Note: the PDK is modified. The flow below ran on ASAP7 with modified .lib files, in which the cells' delays, pin capacitances and power were randomly rescaled. The results are therefore not those of the original ASAP7. The other PDK files (.lef, .gds, wire RC) are unchanged.

**src/rtl/decode_ctrl_pipe.sv**
```systemverilog
// rtl/decode_ctrl_pipe.sv - registered, handshaked RV32I/Zicsr(/M) decode control
//
// Purpose:
//   Accepts a 32-bit instruction over a valid/ready handshake, decodes it and
//   presents a registered control bundle with its own valid/ready. M-extension
//   ops (optional, macro MDEXT_EN) run through a multi-cycle sequencer that
//   holds off fetch for MUL_CYCLES / DIV_CYCLES. Illegal instructions are
//   flagged and counted in a saturating counter.
//
// Optional feature macro: MDEXT_EN
//   defined   : funct7=7'h01 R-type decodes as M ops; sequencer and md_busy live
//   undefined : those encodings are illegal; md_op/mulsel/divsel/md_busy are 0
//
// Ports:
//   i_clk, i_rst              clock, synchronous active-high reset
//   i_ins, i_ins_valid        instruction word and its valid
//   o_ins_ready               block can accept an instruction this cycle
//   i_hazard                  load-use hazard, blocks accept
//   i_flush                   kill in-flight decode
//   i_out_ready, o_out_valid  bundle handshake
//   o_alusel .. o_rs2         registered control bundle
//   o_md_busy                 M sequencer busy
//   o_ill_count               saturating illegal-instruction count

module decode_ctrl_pipe #(
  parameter int MUL_CYCLES = 1,
  parameter int DIV_CYCLES = 32,
  parameter int CNT_W      = 8
) (
  input  logic             i_clk,
  input  logic             i_rst,
  input  logic [31:0]      i_ins,
  input  logic             i_ins_valid,
  output logic             o_ins_ready,
  input  logic             i_hazard,
  input  logic             i_flush,
  input  logic             i_out_ready,
  output logic             o_out_valid,
  output logic [2:0]       o_alusel,
  output logic [1:0]       o_mulsel,
  output logic [1:0]       o_divsel,
  output logic [1:0]       o_md_op,
  output logic [2:0]       o_storecntrl,
  output logic [4:0]       o_loadcntrl,
  output logic [3:0]       o_cmpcntrl,
  output logic [5:0]       o_brcond,
  output logic             o_branch,
  output logic             o_memread,
  output logic             o_memwrite,
  output logic             o_regwrite,
  output logic             o_alusrc,
  output logic             o_compare,
  output logic             o_auipc,
  output logic             o_lui,
  output logic             o_jal,
  output logic             o_jalr,
  output logic [2:0]       o_csrsel,
  output logic             o_csrread,
  output logic             o_csrwrite,
  output logic             o_illegal_ins,
  output logic [4:0]       o_rd,
  output logic [4:0]       o_rs1,
  output logic [4:0]       o_rs2,
  output logic             o_md_busy,
  output logic [CNT_W-1:0] o_ill_count
);

  localparam int MAXC = (MUL_CYCLES > DIV_CYCLES) ? MUL_CYCLES : DIV_CYCLES;
  localparam int CW   = (MAXC > 1) ? $clog2(MAXC) : 1;

  typedef enum logic [0:0] {S_IDLE, S_MD_BUSY} state_t;

  typedef struct packed {
    logic [2:0] alusel;
    logic [1:0] mulsel;
    logic [1:0] divsel;
    logic [1:0] md_op;
    logic [2:0] storecntrl;
    logic [4:0] loadcntrl;
    logic [3:0] cmpcntrl;
    logic [5:0] brcond;
    logic       branch;
    logic       memread;
    logic       memwrite;
    logic       regwrite;
    logic       alusrc;
    logic       compare;
    logic       auipc;
    logic       lui;
    logic       jal;
    logic       jalr;
    logic [2:0] csrsel;
    logic       csrread;
    logic       csrwrite;
    logic       illegal_ins;
    logic [4:0] rd;
    logic [4:0] rs1;
    logic [4:0] rs2;
  } ctrl_t;

  state_t           r_state, w_state_nxt;
  logic [CW-1:0]    r_cnt, w_cnt_nxt, w_md_load;
  ctrl_t            r_ctrl, w_dec;
  logic             r_out_valid;
  logic [CNT_W-1:0] r_ill_count;
  logic             w_ill, w_accept, w_zero, w_md_done, w_go_busy;
  logic [6:0]       w_opcode, w_funct7;
  logic [2:0]       w_funct3;

  assign w_opcode = i_ins[6:0];
  assign w_funct3 = i_ins[14:12];
  assign w_funct7 = i_ins[31:25];
  assign w_zero   = (i_ins == 32'h0);

  assign o_ins_ready = (r_state == S_IDLE) && (!r_out_valid || i_out_ready)
                       && !i_hazard && !i_flush;
  assign w_accept    = i_ins_valid && o_ins_ready;

  // Instruction decode
  always_comb begin
    w_dec     = '0;
    w_ill     = 1'b0;
    w_dec.rd  = i_ins[11:7];
    w_dec.rs1 = i_ins[19:15];
    w_dec.rs2 = i_ins[24:20];
    case (w_opcode)
      7'b0110011: begin
        w_dec.regwrite = 1'b1;
        case (w_funct7)
          7'h00: begin
            case (w_funct3)
              3'b000: w_dec.alusel = 3'b000;
              3'b001: w_dec.alusel = 3'b101;
              3'b010: begin w_dec.compare = 1'b1; w_dec.cmpcntrl = 4'b0001; w_dec.alusel = 3'b001; end
              3'b011: begin w_dec.compare = 1'b1; w_dec.cmpcntrl = 4'b0010; w_dec.alusel = 3'b001; end
              3'b100: w_dec.alusel = 3'b100;
              3'b101: w_dec.alusel = 3'b110;
              3'b110: w_dec.alusel = 3'b011;
              default: w_dec.alusel = 3'b010;
            endcase
          end
          7'h20: begin
            if (w_funct3 == 3'b000)      w_dec.alusel = 3'b001;
            else if (w_funct3 == 3'b101) w_dec.alusel = 3'b111;
            else                         w_ill = 1'b1;
          end
`ifdef MDEXT_EN
          7'h01: begin
            if (w_funct3[2]) begin
              w_dec.md_op  = 2'b10;
              w_dec.divsel = w_funct3[1:0];
            end else begin
              w_dec.md_op  = 2'b01;
              w_dec.mulsel = w_funct3[1:0];
            end
          end
`endif
          default: w_ill = 1'b1;
        endcase
      end
      7'b0010011: begin
        w_dec.regwrite = 1'b1;
        w_dec.alusrc   = 1'b1;
        case (w_funct3)
          3'b000: w_dec.alusel = 3'b000;
          3'b010: begin w_dec.compare = 1'b1; w_dec.cmpcntrl = 4'b0100; w_dec.alusel = 3'b001; end
          3'b011: begin w_dec.compare = 1'b1; w_dec.cmpcntrl = 4'b1000; w_dec.alusel = 3'b001; end
          3'b100: w_dec.alusel = 3'b100;
          3'b110: w_dec.alusel = 3'b011;
          3'b111: w_dec.alusel = 3'b010;
          3'b001: begin
            if (w_funct7 == 7'h00) w_dec.alusel = 3'b101;
            else                   w_ill = 1'b1;
          end
          default: begin
            if (w_funct7 == 7'h00)      w_dec.alusel = 3'b110;
            else if (w_funct7 == 7'h20) w_dec.alusel = 3'b111;
            else                        w_ill = 1'b1;
          end
        endcase
      end
      7'b0000011: begin
        w_dec.regwrite = 1'b1;
        w_dec.alusrc   = 1'b1;
        w_dec.memread  = 1'b1;
        case (w_funct3)
          3'b000:  w_dec.loadcntrl = 5'b00001;
          3'b001:  w_dec.loadcntrl = 5'b00010;
          3'b010:  w_dec.loadcntrl = 5'b00100;
          3'b100:  w_dec.loadcntrl = 5'b01000;
          3'b101:  w_dec.loadcntrl = 5'b10000;
          default: w_ill = 1'b1;
        endcase
      end
      7'b0100011: begin
        w_dec.alusrc   = 1'b1;
        w_dec.memwrite = 1'b1;
        case (w_funct3)
          3'b000:  w_dec.storecntrl = 3'b001;
          3'b001:  w_dec.storecntrl = 3'b010;
          3'b010:  w_dec.storecntrl = 3'b100;
          default: w_ill = 1'b1;
        endcase
      end
      7'b1100011: begin
        w_dec.branch = 1'b1;
        w_dec.alusel = 3'b001;
        case (w_funct3)
          3'b000:  w_dec.brcond = 6'b000001;
          3'b001:  w_dec.brcond = 6'b000010;
          3'b100:  w_dec.brcond = 6'b000100;
          3'b101:  w_dec.brcond = 6'b001000;
          3'b110:  w_dec.brcond = 6'b010000;
          3'b111:  w_dec.brcond = 6'b100000;
          default: w_ill = 1'b1;
        endcase
      end
      7'b0110111: begin w_dec.lui   = 1'b1; w_dec.alusrc = 1'b1; w_dec.regwrite = 1'b1; end
      7'b0010111: begin w_dec.auipc = 1'b1; w_dec.alusrc = 1'b1; w_dec.regwrite = 1'b1; end
      7'b1101111: begin w_dec.jal   = 1'b1; w_dec.regwrite = 1'b1; end
      7'b1100111: begin
        if (w_funct3 == 3'b000) begin
          w_dec.jalr = 1'b1; w_dec.alusrc = 1'b1; w_dec.regwrite = 1'b1;
        end else begin
          w_ill = 1'b1;
        end
      end
      // FENCE is architecturally a no-op for this core: a valid, empty bundle
      7'b0001111: w_ill = 1'b0;
      7'b1110011: begin
        if (w_funct3[1:0] == 2'b00) begin
          w_ill = 1'b1;
        end else begin
          w_dec.csrsel   = w_funct3;
          w_dec.regwrite = 1'b1;
          w_dec.alusrc   = w_funct3[2];
          // CSRRW(I) skips the read for rd==x0; CSRRS/C(I) skip the write for rs1/uimm==0
          if (w_funct3[1:0] == 2'b01) begin
            w_dec.csrwrite = 1'b1;
            w_dec.csrread  = (i_ins[11:7] != 5'd0);
          end else begin
            w_dec.csrread  = 1'b1;
            w_dec.csrwrite = (i_ins[19:15] != 5'd0);
          end
        end
      end
      default: w_ill = 1'b1;
    endcase
    if (w_ill) begin
      w_dec             = '0;
      w_dec.illegal_ins = 1'b1;
      w_dec.rd          = i_ins[11:7];
      w_dec.rs1         = i_ins[19:15];
      w_dec.rs2         = i_ins[24:20];
    end
    if (w_dec.rd == 5'd0) w_dec.regwrite = 1'b0;
  end

  assign w_md_load = (w_dec.md_op == 2'b01) ? CW'(MUL_CYCLES - 1) : CW'(DIV_CYCLES - 1);

  // M sequencer: state register
  always_ff @(posedge i_clk) begin
    if (i_rst) begin
      r_state <= S_IDLE;
      r_cnt   <= '0;
    end else begin
      r_state <= w_state_nxt;
      r_cnt   <= w_cnt_nxt;
    end
  end

  // M sequencer: next state. A zero load count means single-cycle, no busy phase.
  always_comb begin
    w_state_nxt = r_state;
    w_cnt_nxt   = r_cnt;
    w_md_done   = 1'b0;
    w_go_busy   = 1'b0;
    case (r_state)
      S_IDLE: begin
        if (w_accept && (w_dec.md_op != 2'b00) && (w_md_load != '0)) begin
          w_state_nxt = S_MD_BUSY;
          w_cnt_nxt   = w_md_load;
          w_go_busy   = 1'b1;
        end
      end
      S_MD_BUSY: begin
        w_cnt_nxt = r_cnt - CW'(1);
        if (r_cnt == CW'(1)) begin
          w_state_nxt = S_IDLE;
          w_md_done   = 1'b1;
        end
      end
      default: begin
        w_state_nxt = S_IDLE;
        w_cnt_nxt   = '0;
      end
    endcase
    if (i_flush) begin
      w_state_nxt = S_IDLE;
      w_cnt_nxt   = '0;
      w_md_done   = 1'b0;
      w_go_busy   = 1'b0;
    end
  end

  // Bundle, valid and illegal counter
  always_ff @(posedge i_clk) begin
    if (i_rst) begin
      r_ctrl      <= '0;
      r_out_valid <= 1'b0;
      r_ill_count <= '0;
    end else begin
      if (w_accept) r_ctrl <= w_zero ? '0 : w_dec;

      if (i_flush)                        r_out_valid <= 1'b0;
      else if (w_accept)                  r_out_valid <= !w_zero && !w_go_busy;
      else if (w_md_done)                 r_out_valid <= 1'b1;
      else if (r_out_valid && i_out_ready) r_out_valid <= 1'b0;

      if (w_accept && !w_zero && w_dec.illegal_ins && (r_ill_count != {CNT_W{1'b1}}))
        r_ill_count <= r_ill_count + CNT_W'(1);
    end
  end

`ifdef MDEXT_EN
  assign o_md_busy = (r_state == S_MD_BUSY);
`else
  assign o_md_busy = 1'b0;
`endif

  assign o_out_valid   = r_out_valid;
  assign o_ill_count   = r_ill_count;
  assign o_alusel      = r_ctrl.alusel;
  assign o_mulsel      = r_ctrl.mulsel;
  assign o_divsel      = r_ctrl.divsel;
  assign o_md_op       = r_ctrl.md_op;
  assign o_storecntrl  = r_ctrl.storecntrl;
  assign o_loadcntrl   = r_ctrl.loadcntrl;
  assign o_cmpcntrl    = r_ctrl.cmpcntrl;
  assign o_brcond      = r_ctrl.brcond;
  assign o_branch      = r_ctrl.branch;
  assign o_memread     = r_ctrl.memread;
  assign o_memwrite    = r_ctrl.memwrite;
  assign o_regwrite    = r_ctrl.regwrite;
  assign o_alusrc      = r_ctrl.alusrc;
  assign o_compare     = r_ctrl.compare;
  assign o_auipc       = r_ctrl.auipc;
  assign o_lui         = r_ctrl.lui;
  assign o_jal         = r_ctrl.jal;
  assign o_jalr        = r_ctrl.jalr;
  assign o_csrsel      = r_ctrl.csrsel;
  assign o_csrread     = r_ctrl.csrread;
  assign o_csrwrite    = r_ctrl.csrwrite;
  assign o_illegal_ins = r_ctrl.illegal_ins;
  assign o_rd          = r_ctrl.rd;
  assign o_rs1         = r_ctrl.rs1;
  assign o_rs2         = r_ctrl.rs2;

endmodule
```
**config.mk**
```make
export PLATFORM = asap7
export DESIGN_NAME = decode_ctrl_pipe
export DESIGN_NICKNAME = d
export VERILOG_FILES = /design/src/rtl/decode_ctrl_pipe.sv
export SDC_FILE = /design/constraint.sdc
export NUM_CORES = 1
export LEC_CHECK = 0
export BUFFER_PORTS_ARGS = -buffer_cell BUFx4_ASAP7_75t_R
export CORE_UTILIZATION = 55
export CORNER = WC
export DETAILED_ROUTE_END_ITERATION = 10
export PLACE_DENSITY = 0.82
export SLEW_MARGIN = 20
export SYNTH_ARGS = -nofsm -noshare
export SYNTH_HDL_FRONTEND = slang
export SYNTH_SLANG_ARGS = --single-unit
export WC_NLDM_LIB_FILES = /design/modified/asap7sc7p5t_AO_RVT_SS_nldm_211120.lib /design/modified/asap7sc7p5t_INVBUF_RVT_SS_nldm_220122.lib /design/modified/asap7sc7p5t_OA_RVT_SS_nldm_211120.lib /design/modified/asap7sc7p5t_SIMPLE_RVT_SS_nldm_211120.lib /design/modified/asap7sc7p5t_SEQ_RVT_SS_nldm_220123.lib
```
**constraint.sdc**
```tcl
# times in ps, capacitances in fF
create_clock -name i_clk -period 360 [get_ports i_clk]
set_input_delay 18 -clock i_clk [delete_from_list [all_inputs] [get_ports i_clk]]
set_output_delay 18 -clock i_clk [all_outputs]
set_load 2 [all_outputs]
```
**asap7_excerpts/config.mk**
```make
# Excerpt of asap7/config.mk
# A value set with ?= is a default, which the design's own settings replace.
export DONT_USE_CELLS          = *x1p*_ASAP7* *xp*_ASAP7*
export DONT_USE_CELLS          += SDF* ICG*
export PLACE_DENSITY ?= 0.60
export MIN_ROUTING_LAYER       ?= M2
export MIN_CLK_ROUTING_LAYER   ?= M4
export MAX_ROUTING_LAYER       ?= M7
```
**asap7_excerpts/tech.lef**
```lef
# Excerpt of asap7/lef/asap7_tech_1x_201209.lef
LAYER M2
  TYPE ROUTING ;
  DIRECTION HORIZONTAL ;
  WIDTH 0.018 ;
  PITCH 0.045 0.036 ;
END M2
LAYER M3
  TYPE ROUTING ;
  DIRECTION VERTICAL ;
  PITCH 0.036 ;
  WIDTH 0.018 ;
END M3
LAYER M4
  TYPE ROUTING ;
  DIRECTION HORIZONTAL ;
  PITCH 0.048 ;
  WIDTH 0.024 ;
END M4
LAYER M5
  TYPE ROUTING ;
  DIRECTION VERTICAL ;
  PITCH 0.048 ;
  WIDTH 0.024 ;
END M5
LAYER M6
  TYPE ROUTING ;
  DIRECTION HORIZONTAL ;
  PITCH 0.064 ;
  WIDTH 0.032 ;
END M6
LAYER M7
  TYPE ROUTING ;
  DIRECTION VERTICAL ;
  PITCH 0.064 ;
  WIDTH 0.032 ;
  TYPE ROUTING ;
  DIRECTION VERTICAL ;
END M7
# Excerpt of asap7/lef/asap7sc7p5t_28_R_1x_220121a.lef
SITE asap7sc7p5t
  CLASS CORE ;
  SIZE 0.054 BY 0.270 ;
END asap7sc7p5t
```
**asap7_excerpts/setRC.tcl**
```tcl
# Excerpt of asap7/setRC.tcl
# Resistance in kohm and capacitance in fF, per um of wire. Final timing uses extracted values instead.
set_layer_rc -layer M2 -resistance 4.62311E-02 -capacitance 1.84542E-01
set_layer_rc -layer M3 -resistance 3.63251E-02 -capacitance 1.53955E-01
set_layer_rc -layer M4 -resistance 2.03083E-02 -capacitance 1.89434E-01
set_layer_rc -layer M5 -resistance 1.93005E-02 -capacitance 1.71593E-01
set_layer_rc -layer M6 -resistance 1.18619E-02 -capacitance 1.76146E-01
set_layer_rc -layer M7 -resistance 1.25311E-02 -capacitance 1.47030E-01
set_wire_rc -signal -resistance 3.23151E-02 -capacitance 1.73323E-01
set_wire_rc -clock -resistance 5.13971E-02 -capacitance 1.44549E-01
```
**asap7_excerpts/modified/cells.lib**
```liberty
/* modified .lib: these are not the original PDK's values */
/* An excerpt, not the whole library; the values are the modified ones that the flow read. Cells:
   for some kinds of gate, the type with the most instances after synthesis of run 1. It also covers
   part of the worst setup path after synthesis of run 1. Delay tables are given for some arcs of
   that path, cut to the rows and columns near its slews and loads. Of an arc's conditions, only
   those that set its delay on the path are kept. Further tables are examples, with their first few
   index points only. All files have the units and conditions of the first. Other cells, attributes
   and tables are omitted. */
/* /design/modified/asap7sc7p5t_AO_RVT_SS_nldm_211120.lib (modified) */
library (asap7sc7p5t_AO_RVT_SS_nldm_211120) {
  delay_model : table_lookup;
  capacitive_load_unit (1,ff);
  leakage_power_unit : "1pW";
  time_unit : "1ps";
  voltage_unit : "1V";
  input_threshold_pct_fall : 50;
  input_threshold_pct_rise : 50;
  nom_voltage : 0.63;
  output_threshold_pct_fall : 50;
  output_threshold_pct_rise : 50;
  slew_lower_threshold_pct_fall : 10;
  slew_lower_threshold_pct_rise : 10;
  slew_upper_threshold_pct_fall : 90;
  slew_upper_threshold_pct_rise : 90;
  lu_table_template (delay_template_7x7_x1) {
    variable_1 : input_net_transition;
    variable_2 : total_output_net_capacitance;
  }
  cell (AO21x1_ASAP7_75t_R) {
    area : 0.08748;
    leakage_power () {
      value : 1930.64;
    }
    pin (Y) {
      direction : output;
      function : "(A1 * A2) + (B)";
      timing () {
        related_pin : "A1";
        timing_sense : positive_unate;
        timing_type : combinational;
        cell_rise (delay_template_7x7_x1) {
          index_1 ("5, 10");
          index_2 ("0.72, 1.44");
          values ( \
            "21.3414, 25.8828", \
            "22.4336, 26.9776" \
          );
        }
      }
    }
    pin (A1) {
      direction : input;
      capacitance : 0.42704;
      rise_capacitance : 0.42704;
      fall_capacitance : 0.42086;
    }
    pin (A2) {
      direction : input;
      capacitance : 0.438449;
      rise_capacitance : 0.438252;
      fall_capacitance : 0.438449;
    }
    pin (B) {
      direction : input;
      capacitance : 0.439187;
      rise_capacitance : 0.436033;
      fall_capacitance : 0.439187;
    }
  }
}
/* /design/modified/asap7sc7p5t_INVBUF_RVT_SS_nldm_220122.lib (modified) */
library (asap7sc7p5t_INVBUF_RVT_SS_nldm_211120) {
  lu_table_template (delay_template_7x7_x1) {
    variable_1 : input_net_transition;
    variable_2 : total_output_net_capacitance;
  }
  power_lut_template (power_template_7x7_x1) {
    variable_1 : input_transition_time;
    variable_2 : total_output_net_capacitance;
  }
  cell (BUFx2_ASAP7_75t_R) {
    area : 0.0729;
    leakage_power () {
      value : 3111.74;
    }
    pin (Y) {
      direction : output;
      function : "A";
      internal_power () {
        related_pin : "A";
        rise_power (power_template_7x7_x1) {
          index_1 ("5, 10, 20");
          index_2 ("1.44, 2.88");
          values ( \
            "0.180753, 0.188986", \
            "0.178254, 0.186211", \
            "0.172756, 0.179499" \
          );
        }
      }
    }
    pin (A) {
      direction : input;
      capacitance : 0.460915;
      rise_capacitance : 0.460915;
      fall_capacitance : 0.460801;
    }
  }
  cell (BUFx3_ASAP7_75t_R) {
    area : 0.08748;
    pin (Y) {
      direction : output;
      function : "A";
      timing () {
        related_pin : "A";
        timing_sense : positive_unate;
        timing_type : combinational;
        cell_fall (delay_template_7x7_x1) {
          index_1 ("10, 20");
          index_2 ("1.44, 2.88, 5.76");
          values ( \
            "15.8592, 17.8911, 21.2753", \
            "18.0518, 20.0858, 23.4782" \
          );
        }
      }
    }
    pin (A) {
      direction : input;
      capacitance : 0.534813;
      rise_capacitance : 0.534767;
      fall_capacitance : 0.534813;
    }
  }
  cell (INVx1_ASAP7_75t_R) {
    area : 0.04374;
    leakage_power () {
      value : 919.305;
    }
    pin (Y) {
      direction : output;
      function : "!A";
      timing () {
        related_pin : "A";
        timing_sense : negative_unate;
        timing_type : combinational;
        cell_rise (delay_template_7x7_x1) {
          index_1 ("5, 10, 20");
          index_2 ("0.72, 1.44");
          values ( \
            "8.14754, 11.9911", \
            "9.59851, 13.4686", \
            "12.4722, 16.4236" \
          );
        }
      }
      internal_power () {
        related_pin : "A";
        rise_power (power_template_7x7_x1) {
          index_1 ("5, 10");
          index_2 ("0.72, 1.44, 2.88");
          values ( \
            "0.0872493, 0.0885962, 0.0895537", \
            "0.0847552, 0.086675, 0.0878037" \
          );
        }
      }
    }
    pin (A) {
      direction : input;
      capacitance : 0.613492;
      rise_capacitance : 0.613492;
      fall_capacitance : 0.612799;
    }
  }
}
/* /design/modified/asap7sc7p5t_OA_RVT_SS_nldm_211120.lib (modified) */
library (asap7sc7p5t_OA_RVT_SS_nldm_211120) {
  lu_table_template (delay_template_7x7_x1) {
    variable_1 : input_net_transition;
    variable_2 : total_output_net_capacitance;
  }
  cell (OA211x2_ASAP7_75t_R) {
    area : 0.11664;
    pin (Y) {
      direction : output;
      function : "(A1 * B * C) + (A2 * B * C)";
      timing () {
        related_pin : "C";
        timing_sense : positive_unate;
        timing_type : combinational;
        when : "(A1 * A2 * B)";
        cell_fall (delay_template_7x7_x1) {
          index_1 ("5, 10, 20");
          index_2 ("1.44, 2.88");
          values ( \
            "47.0115, 52.3787", \
            "48.3558, 53.6953", \
            "51.2174, 56.5657" \
          );
        }
      }
    }
    pin (A1) {
      direction : input;
      capacitance : 0.362014;
      rise_capacitance : 0.360043;
      fall_capacitance : 0.362014;
    }
    pin (A2) {
      direction : input;
      capacitance : 0.385122;
      rise_capacitance : 0.385122;
      fall_capacitance : 0.384762;
    }
    pin (B) {
      direction : input;
      capacitance : 0.291954;
      rise_capacitance : 0.291954;
      fall_capacitance : 0.287948;
    }
    pin (C) {
      direction : input;
      capacitance : 0.300125;
      rise_capacitance : 0.300125;
      fall_capacitance : 0.294615;
    }
  }
  cell (OA21x2_ASAP7_75t_R) {
    area : 0.10206;
    leakage_power () {
      value : 6588.6;
    }
    pin (Y) {
      direction : output;
      function : "(A1 * B) + (A2 * B)";
      timing () {
        related_pin : "A2";
        timing_sense : positive_unate;
        timing_type : combinational;
        cell_fall (delay_template_7x7_x1) {
          index_1 ("10, 20, 40");
          index_2 ("1.44, 2.88, 5.76");
          values ( \
            "31.8848, 36.3848, 43.7705", \
            "34.2101, 38.7144, 46.0948", \
            "39.4818, 43.9635, 51.1401" \
          );
        }
      }
    }
    pin (A1) {
      direction : input;
      capacitance : 0.410404;
      rise_capacitance : 0.406665;
      fall_capacitance : 0.410404;
    }
    pin (A2) {
      direction : input;
      capacitance : 0.434339;
      rise_capacitance : 0.434339;
      fall_capacitance : 0.433716;
    }
    pin (B) {
      direction : input;
      capacitance : 0.425286;
      rise_capacitance : 0.425286;
      fall_capacitance : 0.420438;
    }
  }
}
/* /design/modified/asap7sc7p5t_SIMPLE_RVT_SS_nldm_211120.lib (modified) */
library (asap7sc7p5t_SIMPLE_RVT_SS_nldm_211120) {
  lu_table_template (delay_template_7x7_x1) {
    variable_1 : input_net_transition;
    variable_2 : total_output_net_capacitance;
  }
  cell (AND2x2_ASAP7_75t_R) {
    area : 0.08748;
    leakage_power () {
      value : 4313.66;
    }
    pin (Y) {
      direction : output;
      function : "(A * B)";
    }
    pin (A) {
      direction : input;
      capacitance : 0.362472;
      rise_capacitance : 0.362472;
      fall_capacitance : 0.354095;
    }
    pin (B) {
      direction : input;
      capacitance : 0.397214;
      rise_capacitance : 0.396809;
      fall_capacitance : 0.397214;
    }
  }
  cell (AND5x2_ASAP7_75t_R) {
    area : 0.2916;
    pin (Y) {
      direction : output;
      function : "(A * B * C * D * E)";
      timing () {
        related_pin : "D";
        timing_sense : positive_unate;
        timing_type : combinational;
        cell_fall (delay_template_7x7_x1) {
          index_1 ("10, 20, 40");
          index_2 ("5.76, 11.52, 23.04");
          values ( \
            "36.0657, 46.1453, 65.3104", \
            "38.3117, 48.3929, 67.5641", \
            "43.0543, 53.142, 72.3165" \
          );
        }
      }
    }
    pin (A) {
      direction : input;
      capacitance : 0.753959;
      rise_capacitance : 0.751866;
      fall_capacitance : 0.753959;
    }
    pin (B) {
      direction : input;
      capacitance : 0.716933;
      rise_capacitance : 0.716933;
      fall_capacitance : 0.691924;
    }
    pin (C) {
      direction : input;
      capacitance : 0.738975;
      rise_capacitance : 0.738975;
      fall_capacitance : 0.71345;
    }
    pin (D) {
      direction : input;
      capacitance : 0.714408;
      rise_capacitance : 0.714408;
      fall_capacitance : 0.68296;
    }
    pin (E) {
      direction : input;
      capacitance : 0.703137;
      rise_capacitance : 0.703137;
      fall_capacitance : 0.672458;
    }
  }
  cell (NAND2x1_ASAP7_75t_R) {
    area : 0.08748;
    leakage_power () {
      value : 2386.57;
    }
    pin (Y) {
      direction : output;
      function : "(!A) + (!B)";
      timing () {
        related_pin : "A";
        timing_sense : negative_unate;
        timing_type : combinational;
        cell_rise (delay_template_7x7_x1) {
          index_1 ("5, 10");
          index_2 ("0.72, 1.44, 2.88");
          values ( \
            "8.60483, 11.3333, 16.6753", \
            "9.55001, 12.3019, 17.6661" \
          );
        }
      }
    }
    pin (A) {
      direction : input;
      capacitance : 0.832409;
      rise_capacitance : 0.832409;
      fall_capacitance : 0.803178;
    }
    pin (B) {
      direction : input;
      capacitance : 0.832;
      rise_capacitance : 0.831917;
      fall_capacitance : 0.832;
    }
  }
  cell (NOR2x1_ASAP7_75t_R) {
    area : 0.08748;
    leakage_power () {
      value : 2853.84;
    }
    pin (Y) {
      direction : output;
      function : "(!A * !B)";
      timing () {
        related_pin : "A";
        timing_sense : negative_unate;
        timing_type : combinational;
        cell_rise (delay_template_7x7_x1) {
          index_1 ("5, 10, 20");
          index_2 ("0.72, 1.44");
          values ( \
            "8.08793, 10.785", \
            "9.03454, 11.7516", \
            "10.6733, 13.4106" \
          );
        }
      }
    }
    pin (A) {
      direction : input;
      capacitance : 0.723958;
      rise_capacitance : 0.703081;
      fall_capacitance : 0.723958;
    }
    pin (B) {
      direction : input;
      capacitance : 0.735854;
      rise_capacitance : 0.735854;
      fall_capacitance : 0.734527;
    }
  }
  cell (OR2x2_ASAP7_75t_R) {
    area : 0.08748;
    pin (Y) {
      direction : output;
      function : "(A) + (B)";
      timing () {
        related_pin : "A";
        timing_sense : positive_unate;
        timing_type : combinational;
        cell_fall (delay_template_7x7_x1) {
          index_1 ("5, 10");
          index_2 ("1.44, 2.88");
          values ( \
            "23.4181, 26.8578", \
            "24.3288, 27.7867" \
          );
        }
      }
    }
    pin (A) {
      direction : input;
      capacitance : 0.340584;
      rise_capacitance : 0.334543;
      fall_capacitance : 0.340584;
    }
    pin (B) {
      direction : input;
      capacitance : 0.350511;
      rise_capacitance : 0.350511;
      fall_capacitance : 0.349787;
    }
  }
  cell (OR3x1_ASAP7_75t_R) {
    area : 0.08748;
    leakage_power () {
      value : 2030.94;
    }
    pin (Y) {
      direction : output;
      function : "(A) + (B) + (C)";
      timing () {
        related_pin : "C";
        timing_sense : positive_unate;
        timing_type : combinational;
        cell_fall (delay_template_7x7_x1) {
          index_1 ("10, 20, 40");
          index_2 ("0.72, 1.44, 2.88");
          values ( \
            "29.2269, 32.8764, 38.8484", \
            "30.5513, 34.1951, 40.1539", \
            "32.9746, 36.6141, 42.5525" \
          );
        }
      }
    }
    pin (A) {
      direction : input;
      capacitance : 0.395409;
      rise_capacitance : 0.395409;
      fall_capacitance : 0.394876;
    }
    pin (B) {
      direction : input;
      capacitance : 0.36785;
      rise_capacitance : 0.363102;
      fall_capacitance : 0.36785;
    }
    pin (C) {
      direction : input;
      capacitance : 0.368225;
      rise_capacitance : 0.361793;
      fall_capacitance : 0.368225;
    }
  }
  cell (OR5x1_ASAP7_75t_R) {
    area : 0.11664;
    pin (Y) {
      direction : output;
      function : "(A) + (B) + (C) + (D) + (E)";
      timing () {
        related_pin : "E";
        timing_sense : positive_unate;
        timing_type : combinational;
        cell_fall (delay_template_7x7_x1) {
          index_1 ("10, 20");
          index_2 ("0.72, 1.44");
          values ( \
            "47.3893, 52.0713", \
            "48.6508, 53.3245" \
          );
        }
      }
    }
    pin (A) {
      direction : input;
      capacitance : 0.347802;
      rise_capacitance : 0.347802;
      fall_capacitance : 0.346303;
    }
    pin (B) {
      direction : input;
      capacitance : 0.313012;
      rise_capacitance : 0.308522;
      fall_capacitance : 0.313012;
    }
    pin (C) {
      direction : input;
      capacitance : 0.3119;
      rise_capacitance : 0.306055;
      fall_capacitance : 0.3119;
    }
    pin (D) {
      direction : input;
      capacitance : 0.312821;
      rise_capacitance : 0.305937;
      fall_capacitance : 0.312821;
    }
    pin (E) {
      direction : input;
      capacitance : 0.339602;
      rise_capacitance : 0.332006;
      fall_capacitance : 0.339602;
    }
  }
  cell (TIELOx1_ASAP7_75t_R) {
    area : 0.04374;
    leakage_power () {
      value : 2.19871;
    }
    pin (L) {
      direction : output;
      function : "0";
    }
  }
  cell (XOR2x2_ASAP7_75t_R) {
    area : 0.16038;
    leakage_power () {
      value : 8195.91;
    }
    pin (Y) {
      direction : output;
      function : "(A * !B) + (!A * B)";
      timing () {
        related_pin : "A";
        timing_sense : positive_unate;
        timing_type : combinational;
        when : "!B";
        cell_rise (delay_template_7x7_x1) {
          index_1 ("5, 10, 20");
          index_2 ("1.44, 2.88");
          values ( \
            "17.8181, 21.1115", \
            "18.6038, 21.8902", \
            "19.9572, 23.2435" \
          );
        }
      }
    }
    pin (A) {
      direction : input;
      capacitance : 0.660859;
      rise_capacitance : 0.611135;
      fall_capacitance : 0.660859;
    }
    pin (B) {
      direction : input;
      capacitance : 0.702902;
      rise_capacitance : 0.702902;
      fall_capacitance : 0.696659;
    }
  }
}
/* /design/modified/asap7sc7p5t_SEQ_RVT_SS_nldm_220123.lib (modified) */
library (asap7sc7p5t_SEQ_RVT_SS_nldm_220123) {
  lu_table_template (delay_template_7x7) {
    variable_1 : input_net_transition;
    variable_2 : total_output_net_capacitance;
  }
  power_lut_template (passive_power_template_7x1) {
    variable_1 : input_transition_time;
  }
  cell (DFFHQNx1_ASAP7_75t_R) {
    area : 0.2916;
    leakage_power () {
      value : 4596.43;
    }
    pin (QN) {
      direction : output;
      function : "IQN";
      timing () {
        related_pin : "CLK";
        timing_sense : non_unate;
        timing_type : rising_edge;
        cell_rise (delay_template_7x7) {
          index_1 ("5, 10");
          index_2 ("0.72, 1.44");
          values ( \
            "49.6033, 55.105", \
            "50.9044, 56.4023" \
          );
        }
      }
    }
    pin (CLK) {
      direction : input;
      capacitance : 0.375176;
      rise_capacitance : 0.375116;
      fall_capacitance : 0.375176;
      internal_power () {
        when : "(!D * !QN)";
        fall_power (passive_power_template_7x1) {
          index_1 ("5, 10");
          values ( \
            "0.649875, 0.646847" \
          );
        }
      }
    }
    pin (D) {
      direction : input;
      capacitance : 0.44077;
      rise_capacitance : 0.44077;
      fall_capacitance : 0.435672;
    }
    ff (IQN,IQNN) {
      clocked_on : "CLK";
      next_state : "!D";
    }
  }
}
```
The following results are with the modified .lib, not the original.
Word level (Yosys, flattened, before mapping). Cells that the tools add are included.

$add $sub $neg: 2. Eq/ne operators: 24. Muxes and demuxes: 66. Bitwise operators: 1. Reduce and logical (&&, ||, !) cells: 36.

Operators with widths (number): 58-bit 2-to-1 mux (2); 3-bit one-hot mux with 6 select lines (2); 6-bit one-hot mux with 6 select lines (1); 32-bit zero test (1); 1-bit 2-to-1 mux (30); 7-bit by 6-bit equality test with 1-bit output, second input constant (4); 7-bit equality test, second input constant (4); 5-bit 2-to-1 mux (5); 5-bit one-hot mux with 5 select lines (1); 3-bit 2-to-1 mux (6); 3-bit one-hot mux with 3 select lines (2); 6-bit OR reduction (3); 4-bit one-hot mux with 2 select lines (2); 5-bit nonzero test (3); 7-bit by 5-bit equality test with 1-bit output, second input constant (2); 3-bit equality test, second input constant (4); 1-bit logical AND (11); 5-bit one-hot mux with 2 select lines (1); 5-bit OR reduction (2); 8-bit by 1-bit adder with 8-bit output, second input constant (1); 2-bit 2-to-1 mux (4); 8-bit inequality test, second input constant (1); 1-bit one-hot mux with 2 select lines (4); 1-bit one-hot mux with 8 select lines (1); 24 further kinds (32).

Register bits after elaboration: 73. Output and inout bits: 69. Logic and storage cells: 158.

Longest topological paths before layout. Gate-level depths: netlist of run 1.

Depth in word-level cells: 16. Mapped depth: 9. Mapped depth without buffers: 6.

Worst setup path after synthesis of run 1. Ideal clock, no wire load.

Path type: input port to flip-flop. Start: input port i_ins[2]. End: register r_ctrl (netlist bit o_alusrc). Setup time: 5.0 ps. Arrival: 264.7 ps. Required time: 355.0 ps. Path slack: 90.3 ps. Stages on the path: 8. Path buffers: 2. Cell sequence: OR2x2 > OR5x1 > BUFx3 > OR3x1 > AND5x2 > OA211x2 > OA21x2 > BUFx6f.

Word-level cells in the longest chain between the ends: 5. Elaborated cells between the ends (all ways): 18. Classes of those cells: eq/ne (11); mux (4); reduce/logical (3).

RTL lines: start, declared (line 32) `input logic [31:0] i_ins,`; 7-bit equality test, or another cell as far along (line 126) `case (w_opcode)`; 4-bit OR reduction (no line) or 5-bit OR reduction (tied branches); 1-bit one-hot mux with 8 select lines or 1-bit one-hot mux with 3 select lines (tied branches) (line 126); 58-bit 2-to-1 mux (line 249) `if (w_ill) begin`; 58-bit 2-to-1 mux (*) (line 313) `if (w_accept) r_ctrl <= w_zero ? '0 : w_dec;`; end signal, assigned (line 313); end, declared (line 103) `ctrl_t r_ctrl, w_dec;`.

Mark *: on every way between the ends. The rest lies on a longest branch, timed or not. A chain may end at the register's enable or synchronous reset.

Worst setup path in the final report of run 1.
Start: register r_out_valid (netlist: o_out_valid). End: register r_ctrl (netlist bit o_storecntrl[2]).

Word-level cells in the longest chain between the ends: 6.

RTL lines: start, declared (line 104) `logic r_out_valid;`; start signal, assigned (line 316) `else if (w_accept) r_out_valid <= !w_zero && !w_go_busy;`; 1-bit zero test (line 115) `assign o_ins_ready = (r_state == S_IDLE) && (!r_out_valid || i_out_ready)`; 1-bit logical OR (line 115); 1-bit logical AND (line 115); 1-bit logical AND (2 in series) (line 116) `&& !i_hazard && !i_flush;`; 1-bit logical AND (line 117) `assign w_accept = i_ins_valid && o_ins_ready;`.

Every way passes these cells.

Use of the excerpt's cells after synthesis of run 1.
Cells by type: INVx1 (number 77, total area 3.368 um^2); DFFHQNx1 (number 67, total area 19.537 um^2); BUFx2 (number 58, total area 4.228 um^2); OR3x1 (number 31, total area 2.712 um^2); NOR2x1 (number 27, total area 2.362 um^2); OA21x2 (number 26, total area 2.654 um^2); OR2x2 (number 26, total area 2.274 um^2); OA211x2 (number 24, total area 2.799 um^2); AND2x2 (number 22, total area 1.925 um^2); AO21x1 (number 18, total area 1.575 um^2); NAND2x1 (number 10, total area 0.875 um^2); OR5x1 (number 5, total area 0.583 um^2); XOR2x2 (number 3, total area 0.481 um^2); BUFx3 (number 2, total area 0.175 um^2); AND5x2 (number 1, total area 0.292 um^2); TIELOx1 (number 1, total area 0.044 um^2); types not in the excerpt (26) (number 83, total area 10.323 um^2); all cells (number 481, total area 56.206 um^2).

Worst setup path after synthesis of run 1, arc by arc. Ideal clock, no wire load.

Path type: input port to flip-flop. Arrival at the input port: 18.0 ps.

Arc by arc: OR2x2 (pins A -> Y, edges fall -> fall, slew at the input 0.0 ps, output load 2.47 fF, arc delay 25.0 ps); OR5x1 (pins E -> Y, edges fall -> fall, slew at the input 15.0 ps, output load 0.53 fF, arc delay 46.8 ps); BUFx3 (pins A -> Y, edges fall -> fall, slew at the input 15.9 ps, output load 3.60 fF, arc delay 20.0 ps); OR3x1 (pins C -> Y, edges fall -> fall, slew at the input 11.8 ps, output load 0.68 fF, arc delay 29.3 ps); AND5x2 (pins D -> Y, edges fall -> fall, slew at the input 12.3 ps, output load 3.41 fF, arc delay 32.5 ps); OA211x2 (pins C -> Y, edges fall -> fall, slew at the input 17.8 ps, output load 0.43 fF, arc delay 46.8 ps); OA21x2 (pins A2 -> Y, edges fall -> fall, slew at the input 16.4 ps, output load 1.02 fF, arc delay 32.1 ps); BUFx6f (pins A -> Y, edges fall -> fall, slew at the input 13.4 ps, output load 0.44 fF, arc delay 14.2 ps).

Arrival: 264.7 ps. Required time: 355.0 ps. Path slack: 90.3 ps.

The following results are with the modified .lib, not the original.
==> flow_metrics.py, run 1 <==
metrics = {
    "detailed_routing": {
        "vias": 4328,
        "wirelength_um": 1210,
        "dr.pass1.iters": 2,
        "wire_per_inst_um": 1.95,
        "drtIter0Drc": 160,
        "detail-route-antenna-nets": 0,
        "drc": 0,
        "viasPerCell": 7.00,
    },
    "cts": {
        "clockBufferDepth": 2,
        "cts_made_buffers": 9,
        "clock-root-buffer": "BUFx2",
        "cts_hold_buf": 3,
        "cts_tree": "built",
        "cts_max_level": 3,
        "cts_resized": 0,
        "clk_latency_ps": 53,
        "clkTransAtPathRegs_ps": 31,
        "clock_sinks": 67,
        "postCtsSetupBuffers": 0,
    },
    "floorplan": {
        "row_count": 37,
        "start_util_pct": 56.0,
        "die_h_um": 12.1,
        "pin_count": 107,
        "die_w_um": 12.1,
        "core_area_um2": 100,
        "die_area_um2": 147,
    },
    "timing": {
        "relSlewSlack_pct": 47.4,
        "skew_ps": 5.82,
        "setup_viol": 0,
        "rsz0062_at_grt": "false",
        "tns_ps": 0,
        "clock.fmax_ghz": 3.56,
        "hold_violations": 0,
        "maxSlewViolCount": 0,
        "worst-slew-pin-transition_ps": 168,
        "period_share_pct": 78.0,
        "fin_crit_ps": 281,
    },
    "logic_synthesis": {
        "syn_area_um2": 56.2,
        "ys_seq_area_share_pct": 34.8,
        "ys.flop_type": "DFFHQNx1",
        "synth_cells": 481,
        "yosysTopAreaCell": "DFFHQNx1",
        "synth_commonest_cells": "INVx1, DFFHQNx1, BUFx2",
        "synth_top_area_share_pct": 34.8,
        "synth_most_common_cell": "INVx1",
        "yosys_warnings": 1,
        "synth-seq-cells": 67,
        "ys_types": 42,
        "syn_avg_cell_area_um2": 0.117,
        "async_reset_ff_share_pct": 0,
        "ys_top_cells_by_area": "DFFHQNx1, BUFx2, INVx1",
    },
    "pwr": {
        "clockPowerShare_pct": 26.8,
        "p_int_mw": 0.344,
        "leakage_nw": 1730,
        "sw_frac_of_total_pct": 18.6,
        "power_density_nw_per_um2": 6450,
        "p_switching_mw": 0.0790,
        "seqPwrFrac_pct": 60.7,
        "combPwrFrac_pct": 12.5,
        "vdd_ir_drop_max_mv": 2.99,
    },
    "layout": {
        "fin_util_pct": 65.5,
        "antenna_cells": 0,
        "area_delta_synth_final_pct": 17.0,
        "final_nets": 577,
        "drive_above_1_share_pct": 43.6,
    },
    "placement": {
        "port_buffers": 99,
        "dp_hpwl_um": 917,
        "gp_congestion": 0.548,
    },
    "critical_path": {
        "cp_data_arrival_time_ps": 320,
        "worstSetupPathType": "reg -> reg",
        "end_kind": "flop",
        "crit_fanout": 33,
        "r2r_cells": 6,
        "cp-start-kind": "flop",
        "worst-endpoint-required_ps": 399,
    },
    "global_routing": {
        "track_usage_pct": 9.99,
        "grt_pass1_wl_um": 1920,
        "grt_start_max_net_pins": 54,
        "grt_pass1_vias": 3997,
        "grt_remaining_overflow": 0,
    },
    "run": {
        "maxCapViolations": 0,
    },
    "status": {
        "status": "finished, final reports clean",
    },
    "worst_hold_path": {
        "min_path_cells": 3,
        "hold_class": "in -> reg",
    },
}
final timing paths:
check / from / endpoint / slack (ps)
hold reg to reg: o_jalr$_SDFFE_PP0P_ / o_jalr$_SDFFE_PP0P_ / 63
setup reg to reg: o_out_valid$_SDFFE_PP0P_ / o_storecntrl[2]$_SDFFE_PP0P_ / 79
hold / removal: i_ins[13] / o_alusel[2]$_SDFFE_PP0P_ / 6
setup / recovery: o_out_valid$_SDFFE_PP0P_ / o_storecntrl[2]$_SDFFE_PP0P_ / 79
power groups by stage:
stage / sequential, mW / combinational (mW) / clock [mW]
2_1_floorplan: 0.266 / 0.0369 / 0
3_3_place_gp: 0.266 / 0.0518 / 0
3_5_place_dp: 0.267 / 0.0524 / 0
4_1_cts: 0.258 / 0.0530 / 0.114
5_1_grt: 0.258 / 0.0552 / 0.120
6_report: 0.258 / 0.0530 / 0.114
worst max-delay path, stage by stage, from the launching register on:
cell and delay (ps):
DFFHQNx1 59, OR2x2 21, AND3x1 27, NAND2x1 49
OR4x1 62, OAI22x1 21, AND2x2 23
cells by family after synthesis:
kind of cell           after synthesis  synth area share (%)
AO/OA/AOI/OAI                       95                  20.1
XOR/XNOR                             4                  1.14
buffers and inverters              141                  14.7
flip-flops                          67                  34.8
other                                1                0.0778
AND/OR/NAND/NOR                    173                  29.2
per-stage QoR:
| stage | setup slack, ps | instances | hold WS (ps) | area [um2] | power, mW |
|---|---|---|---|---|---|
| 3_5_place_dp | 58.3 | 599 | 44.2 | 64.1 | 0.319 |
| 4_1_cts | 80.6 | 618 | 3.81 | 65.8 | 0.425 |
| 3_3_place_gp | 61.5 | 599 | 44.2 | 64.1 | 0.318 |
| 2_1_floorplan | 90.3 | 487 | 24.1 | 56.5 | 0.303 |
| 6_report | 79.1 | 618 | 6.18 | 65.8 | 0.424 |
| 5_1_grt | 64.1 | 618 | 2.28 | 65.8 | 0.433 |
routing by layer:
layer | GRT usage, % | part of all wire [%] | wire [um] | vias up
M1 | - | - | - | 1705
M2 | 23.1 | 38 | 461 | 2222
M3 | 18.9 | 47 | 561 | 339
M4 | 3.43 | 11 | 129 | 62
M5 | 3.63 | 4.3 | 52 | 0
M6 | 0 | 0 | 0 | 0
M7 | 0 | 0 | 0 | -
final cells by class:
cell class	instances	area (um2)
Clock buffer	13	1.24
Clock inverter	3	0.219
Fill cell	546	34.6
Inverter	77	3.37
Multi-Input combinational cell	272	28.3
Sequential cell	67	19.5
Tap cell	74	2.16
Tie cell	7	0.306
Timing Repair Buffer	105	10.6
cells in the final DEF, fill, tap and decap left out, drive strengths merged:
cell | netlist | final
AOI211 | 2 | 2
NOR3 | 1 | 1
AND4 | 8 | 8
OA31 | 1 | 1
XNOR2 | 1 | 1
OA22 | 1 | 1
OR5 | 7 | 7
OA211 | 24 | 24
XOR2 | 3 | 3
TIELO | 1 | 7
AO31 | 2 | 2
INV | 77 | 80
OR4 | 16 | 16
DFFHQN | 67 | 67
AO211 | 1 | 1
OA21 | 26 | 26
AO21 | 19 | 19
NAND3 | 1 | 1
OAI21 | 3 | 3
BUF | 64 | 118
OR3 | 31 | 31
NAND2 | 10 | 10
NOR2 | 27 | 27
AO221 | 1 | 1
OAI22 | 7 | 7
AOI21 | 3 | 3
OR2 | 26 | 26
AO32 | 1 | 1
AND3 | 13 | 13
AOI221 | 3 | 3
AND5 | 11 | 11
AND2 | 22 | 22
AO22 | 1 | 1
sequential cells by signal, indices dropped and copies added (netlist names), 4 cells and up:
signal	cells
o_ill_count	8
o_brcond	6
o_loadcntrl	5
o_rd	5
o_rs1	5
o_rs2	5
r_cnt	5
o_cmpcntrl	4
Note: power is estimated with default switching activity, not from simulation.
==> run 2: changes to the inputs <==
- CORE_UTILIZATION: 55 -> 50
- PLACE_DENSITY: 0.82 -> 0.79
- clock period: 360 -> 230 ps (I/O delays scaled with it)
The following results are with the modified .lib, not the original.
==> run 2 against run 1 <==
Compared with the run above: hold slack worse by 0.76 ps; largest cell class unchanged; critical path depth up 1; die area up 8.3%; clock power up 46%; combinational power up 110%; non-clock buffer count up 77; the flow now finishes with violations (negative setup slack); critical path type unchanged; utilization up 3.7 points; first-iteration DRC count down 10%.
==> flow_metrics.py, run 2 (same netlist as run 1, synthesis figures left out) <==
metrics = {
    "status": {
        "status": "finished, violations left",
        "violations": "negative setup slack",
    },
    "cts": {
        "clock_sinks": 67,
        "clockBufferDepth": 2,
        "clk_latency_ps": 52,
        "clkTransAtPathRegs_ps": 29,
        "cts_max_level": 3,
        "clock-root-buffer": "BUFx2",
        "cts_made_buffers": 9,
        "cts_tree": "built",
    },
    "placement": {
        "dpl_cell_area_um2": 69.8,
        "gp_congestion": 0.560,
        "dp_hpwl_um": 1000,
        "place_inst": 659,
        "port_buffers": 99,
        "dpl_worst_slack_ps": -46.0,
    },
    "critical_path": {
        "cp_data_arrival_time_ps": 301,
        "r2r_end": "o_ill_count[3]$_SDFFE_PP0P_",
        "path_buf_inv": 1,
        "worstSetupPathType": "reg -> reg",
        "cp_slowest_stage_delay_ps": 58,
        "end_kind": "flop",
        "r2r-start": "o_out_valid$_SDFFE_PP0P_",
        "slowest_stage": "DFFHQNx1",
        "path_cells": "OR2x2 -> AND4x2 -> OA31x2 -> AND2x4 -> BUFx6f -> AO31x2 -> AND3x1",
        "crit_fanout": 5,
        "crit_family": "simple AND/OR/NAND/NOR gates",
        "r2r_slack_ps": -30,
        "worst-endpoint-required_ps": 271,
        "cp-start-kind": "flop",
        "r2r_cells": 7,
    },
    "pwr": {
        "vdd_ir_drop_max_mv": 6.20,
        "power_density_nw_per_um2": 9080,
        "combPwrFrac_pct": 16.1,
        "clockPowerShare_pct": 24.5,
        "sw_frac_of_total_pct": 19.0,
        "p_int_mw": 0.548,
        "p_switching_mw": 0.129,
        "seqPwrFrac_pct": 59.4,
        "leakage_nw": 2090,
        "power_mw": 0.679,
    },
    "layout": {
        "final_nets": 654,
        "drive_above_1_share_pct": 52.2,
        "finalInstanceArea_um2": 74.8,
        "largest_register_ffs": 8,
        "register_area_um2": 19.5,
        "final_common_cell": "BUFx4",
        "antenna_cells": 0,
        "area_delta_synth_final_pct": 33.0,
        "multi_input_area_um2": 29.7,
        "fill_cells": 535,
        "final_cell_mix": "BUFx4, INVx1, DFFHQNx1",
        "stdcell_count": 697,
    },
    "detailed_routing": {
        "vias": 4782,
        "dr.pass1.iters": 3,
        "drtIter0Drc": 144,
        "wirelength_um": 1350,
        "detail-route-antenna-nets": 0,
        "viasPerCell": 6.86,
        "drc": 0,
        "wire_per_inst_um": 1.94,
    },
    "global_routing": {
        "grt_pass1_vias": 4330,
        "grt_pass1_wl_um": 2080,
        "grt_remaining_overflow": 0,
        "grt_start_max_net_pins": 42,
        "track_usage_pct": 9.87,
    },
    "worst_hold_path": {
        "min_path_cells": 5,
        "hold_class": "in -> reg",
        "worstHoldEndpoint": "r_state$_SDFF_PP0_",
        "timing.hold.worst.start": "i_flush",
    },
    "timing": {
        "relSlewSlack_pct": 76.5,
        "setup_ws_ps": -30.4,
        "fin_crit_ps": 260,
        "maxSlewViolCount": 0,
        "hold_violations": 0,
        "clock.fmax_ghz": 3.84,
        "tns_ps": -225,
        "period_share_pct": 113,
        "rsz0062_at_grt": "true",
        "skew_ps": 4.58,
        "worst-slew-pin-transition_ps": 75.3,
        "setup_viol": 14,
    },
    "floorplan": {
        "row_count": 38,
        "die_w_um": 12.6,
        "core_area_um2": 108,
        "die_h_um": 12.6,
        "start_util_pct": 52.0,
        "die_area_um2": 159,
        "pin_count": 107,
    },
    "run": {
        "maxCapViolations": 0,
    },
}
[run 2: cell count changes in the layout (fill, tap and decap cells not counted), moves of 2 or more]
| cell | change |
|---|---|
| BUFx3 | +61 |
| NAND2x1 | -2 |
| AND5x2 | +5 |
| BUFx6f | +13 |
| INVx2 | +2 |
| INVx3 | -2 |
| AND2x4 | +2 |
| AND2x2 | -2 |
| NAND2x2 | +2 |
| AND3x1 | -2 |
| AND5x1 | -5 |
[run 2: routing by layer]
| layer | vias to the layer above | GRT usage, % | routed length (um) |
|---|---|---|---|
| M7 | - | 0 | 0 |
| M6 | 0 | 0 | 0 |
| M5 | 0 | 2.67 | 42 |
| M4 | 61 | 2.98 | 147 |
| M3 | 352 | 19.2 | 644 |
| M2 | 2510 | 23.4 | 518 |
| M1 | 1859 | - | - |
[run 2: power groups by stage]
stage	clock (mW)	combinational (mW)	sequential, mW
2_1_floorplan	0	0.0585	0.417
3_3_place_gp	0	0.0985	0.417
3_5_place_dp	0	0.0993	0.417
4_1_cts	0.168	0.102	0.403
5_1_grt	0.177	0.113	0.403
6_report	0.167	0.109	0.403
[run 2: final cells by class]
type	instances	share of cell area, %
Tie cell	7	0.410
Multi-Input combinational cell	272	39.7
Clock buffer	12	1.44
Tap cell	76	2.96
Inverter	77	4.50
Timing Repair Buffer	182	24.5
Sequential cell	67	26.1
Clock inverter	4	0.371
[run 2: per-stage QoR]
| stage | utilization (%) | hold slack, ps |
|---|---|---|
| 2_1_floorplan | - | 17.6 |
| 3_3_place_gp | 64.6 | 49.7 |
| 3_5_place_dp | 64.6 | 49.5 |
| 4_1_cts | 67.1 | 0.281 |
| 5_1_grt | 69.2 | 3.44 |
| 6_report | 69.2 | 5.42 |
[run 2: worst max-delay path by stage]
| stage | start | endpoint | slack (ps) | cells past startpoint |
|---|---|---|---|---|
| final | o_out_valid$_SDFFE_PP0P_ | o_ill_count[3]$_SDFFE_PP0P_ | -30 | 7 |
| after global routing | o_out_valid$_SDFFE_PP0P_ | o_ill_count[3]$_SDFFE_PP0P_ | -36 | 7 |
| after CTS | o_out_valid$_SDFFE_PP0P_ | o_ill_count[3]$_SDFFE_PP0P_ | -24 | 7 |
| after detailed placement | i_ins[3] | o_alusel[0]$_SDFFE_PP0P_ | -46 | 7 |
| after floorplan | o_out_valid$_SDFFE_PP0P_ | o_ill_count[1]$_SDFFE_PP0P_ | -34 | 8 |
| after global placement | i_ins[3] | o_alusel[0]$_SDFFE_PP0P_ | -44 | 7 |
[run 2: tightest hold or removal path: cells and delay by family]
kind | cells | cell delay (ps)
buffers and inverters | 4 | 49
AND/OR/NAND/NOR | 1 | 13
[run 2: timing repair]
item | in CTS | in global routing
setup buffers | 6 | 11
pin swaps | 15 | 14
hold buffers | 1 | 1
endpoints found under the hold margin | 1 | 1
gates resized for setup | 10 | 14
endpoints found under the setup margin | 36 | 34
gates cloned | 0 | 3
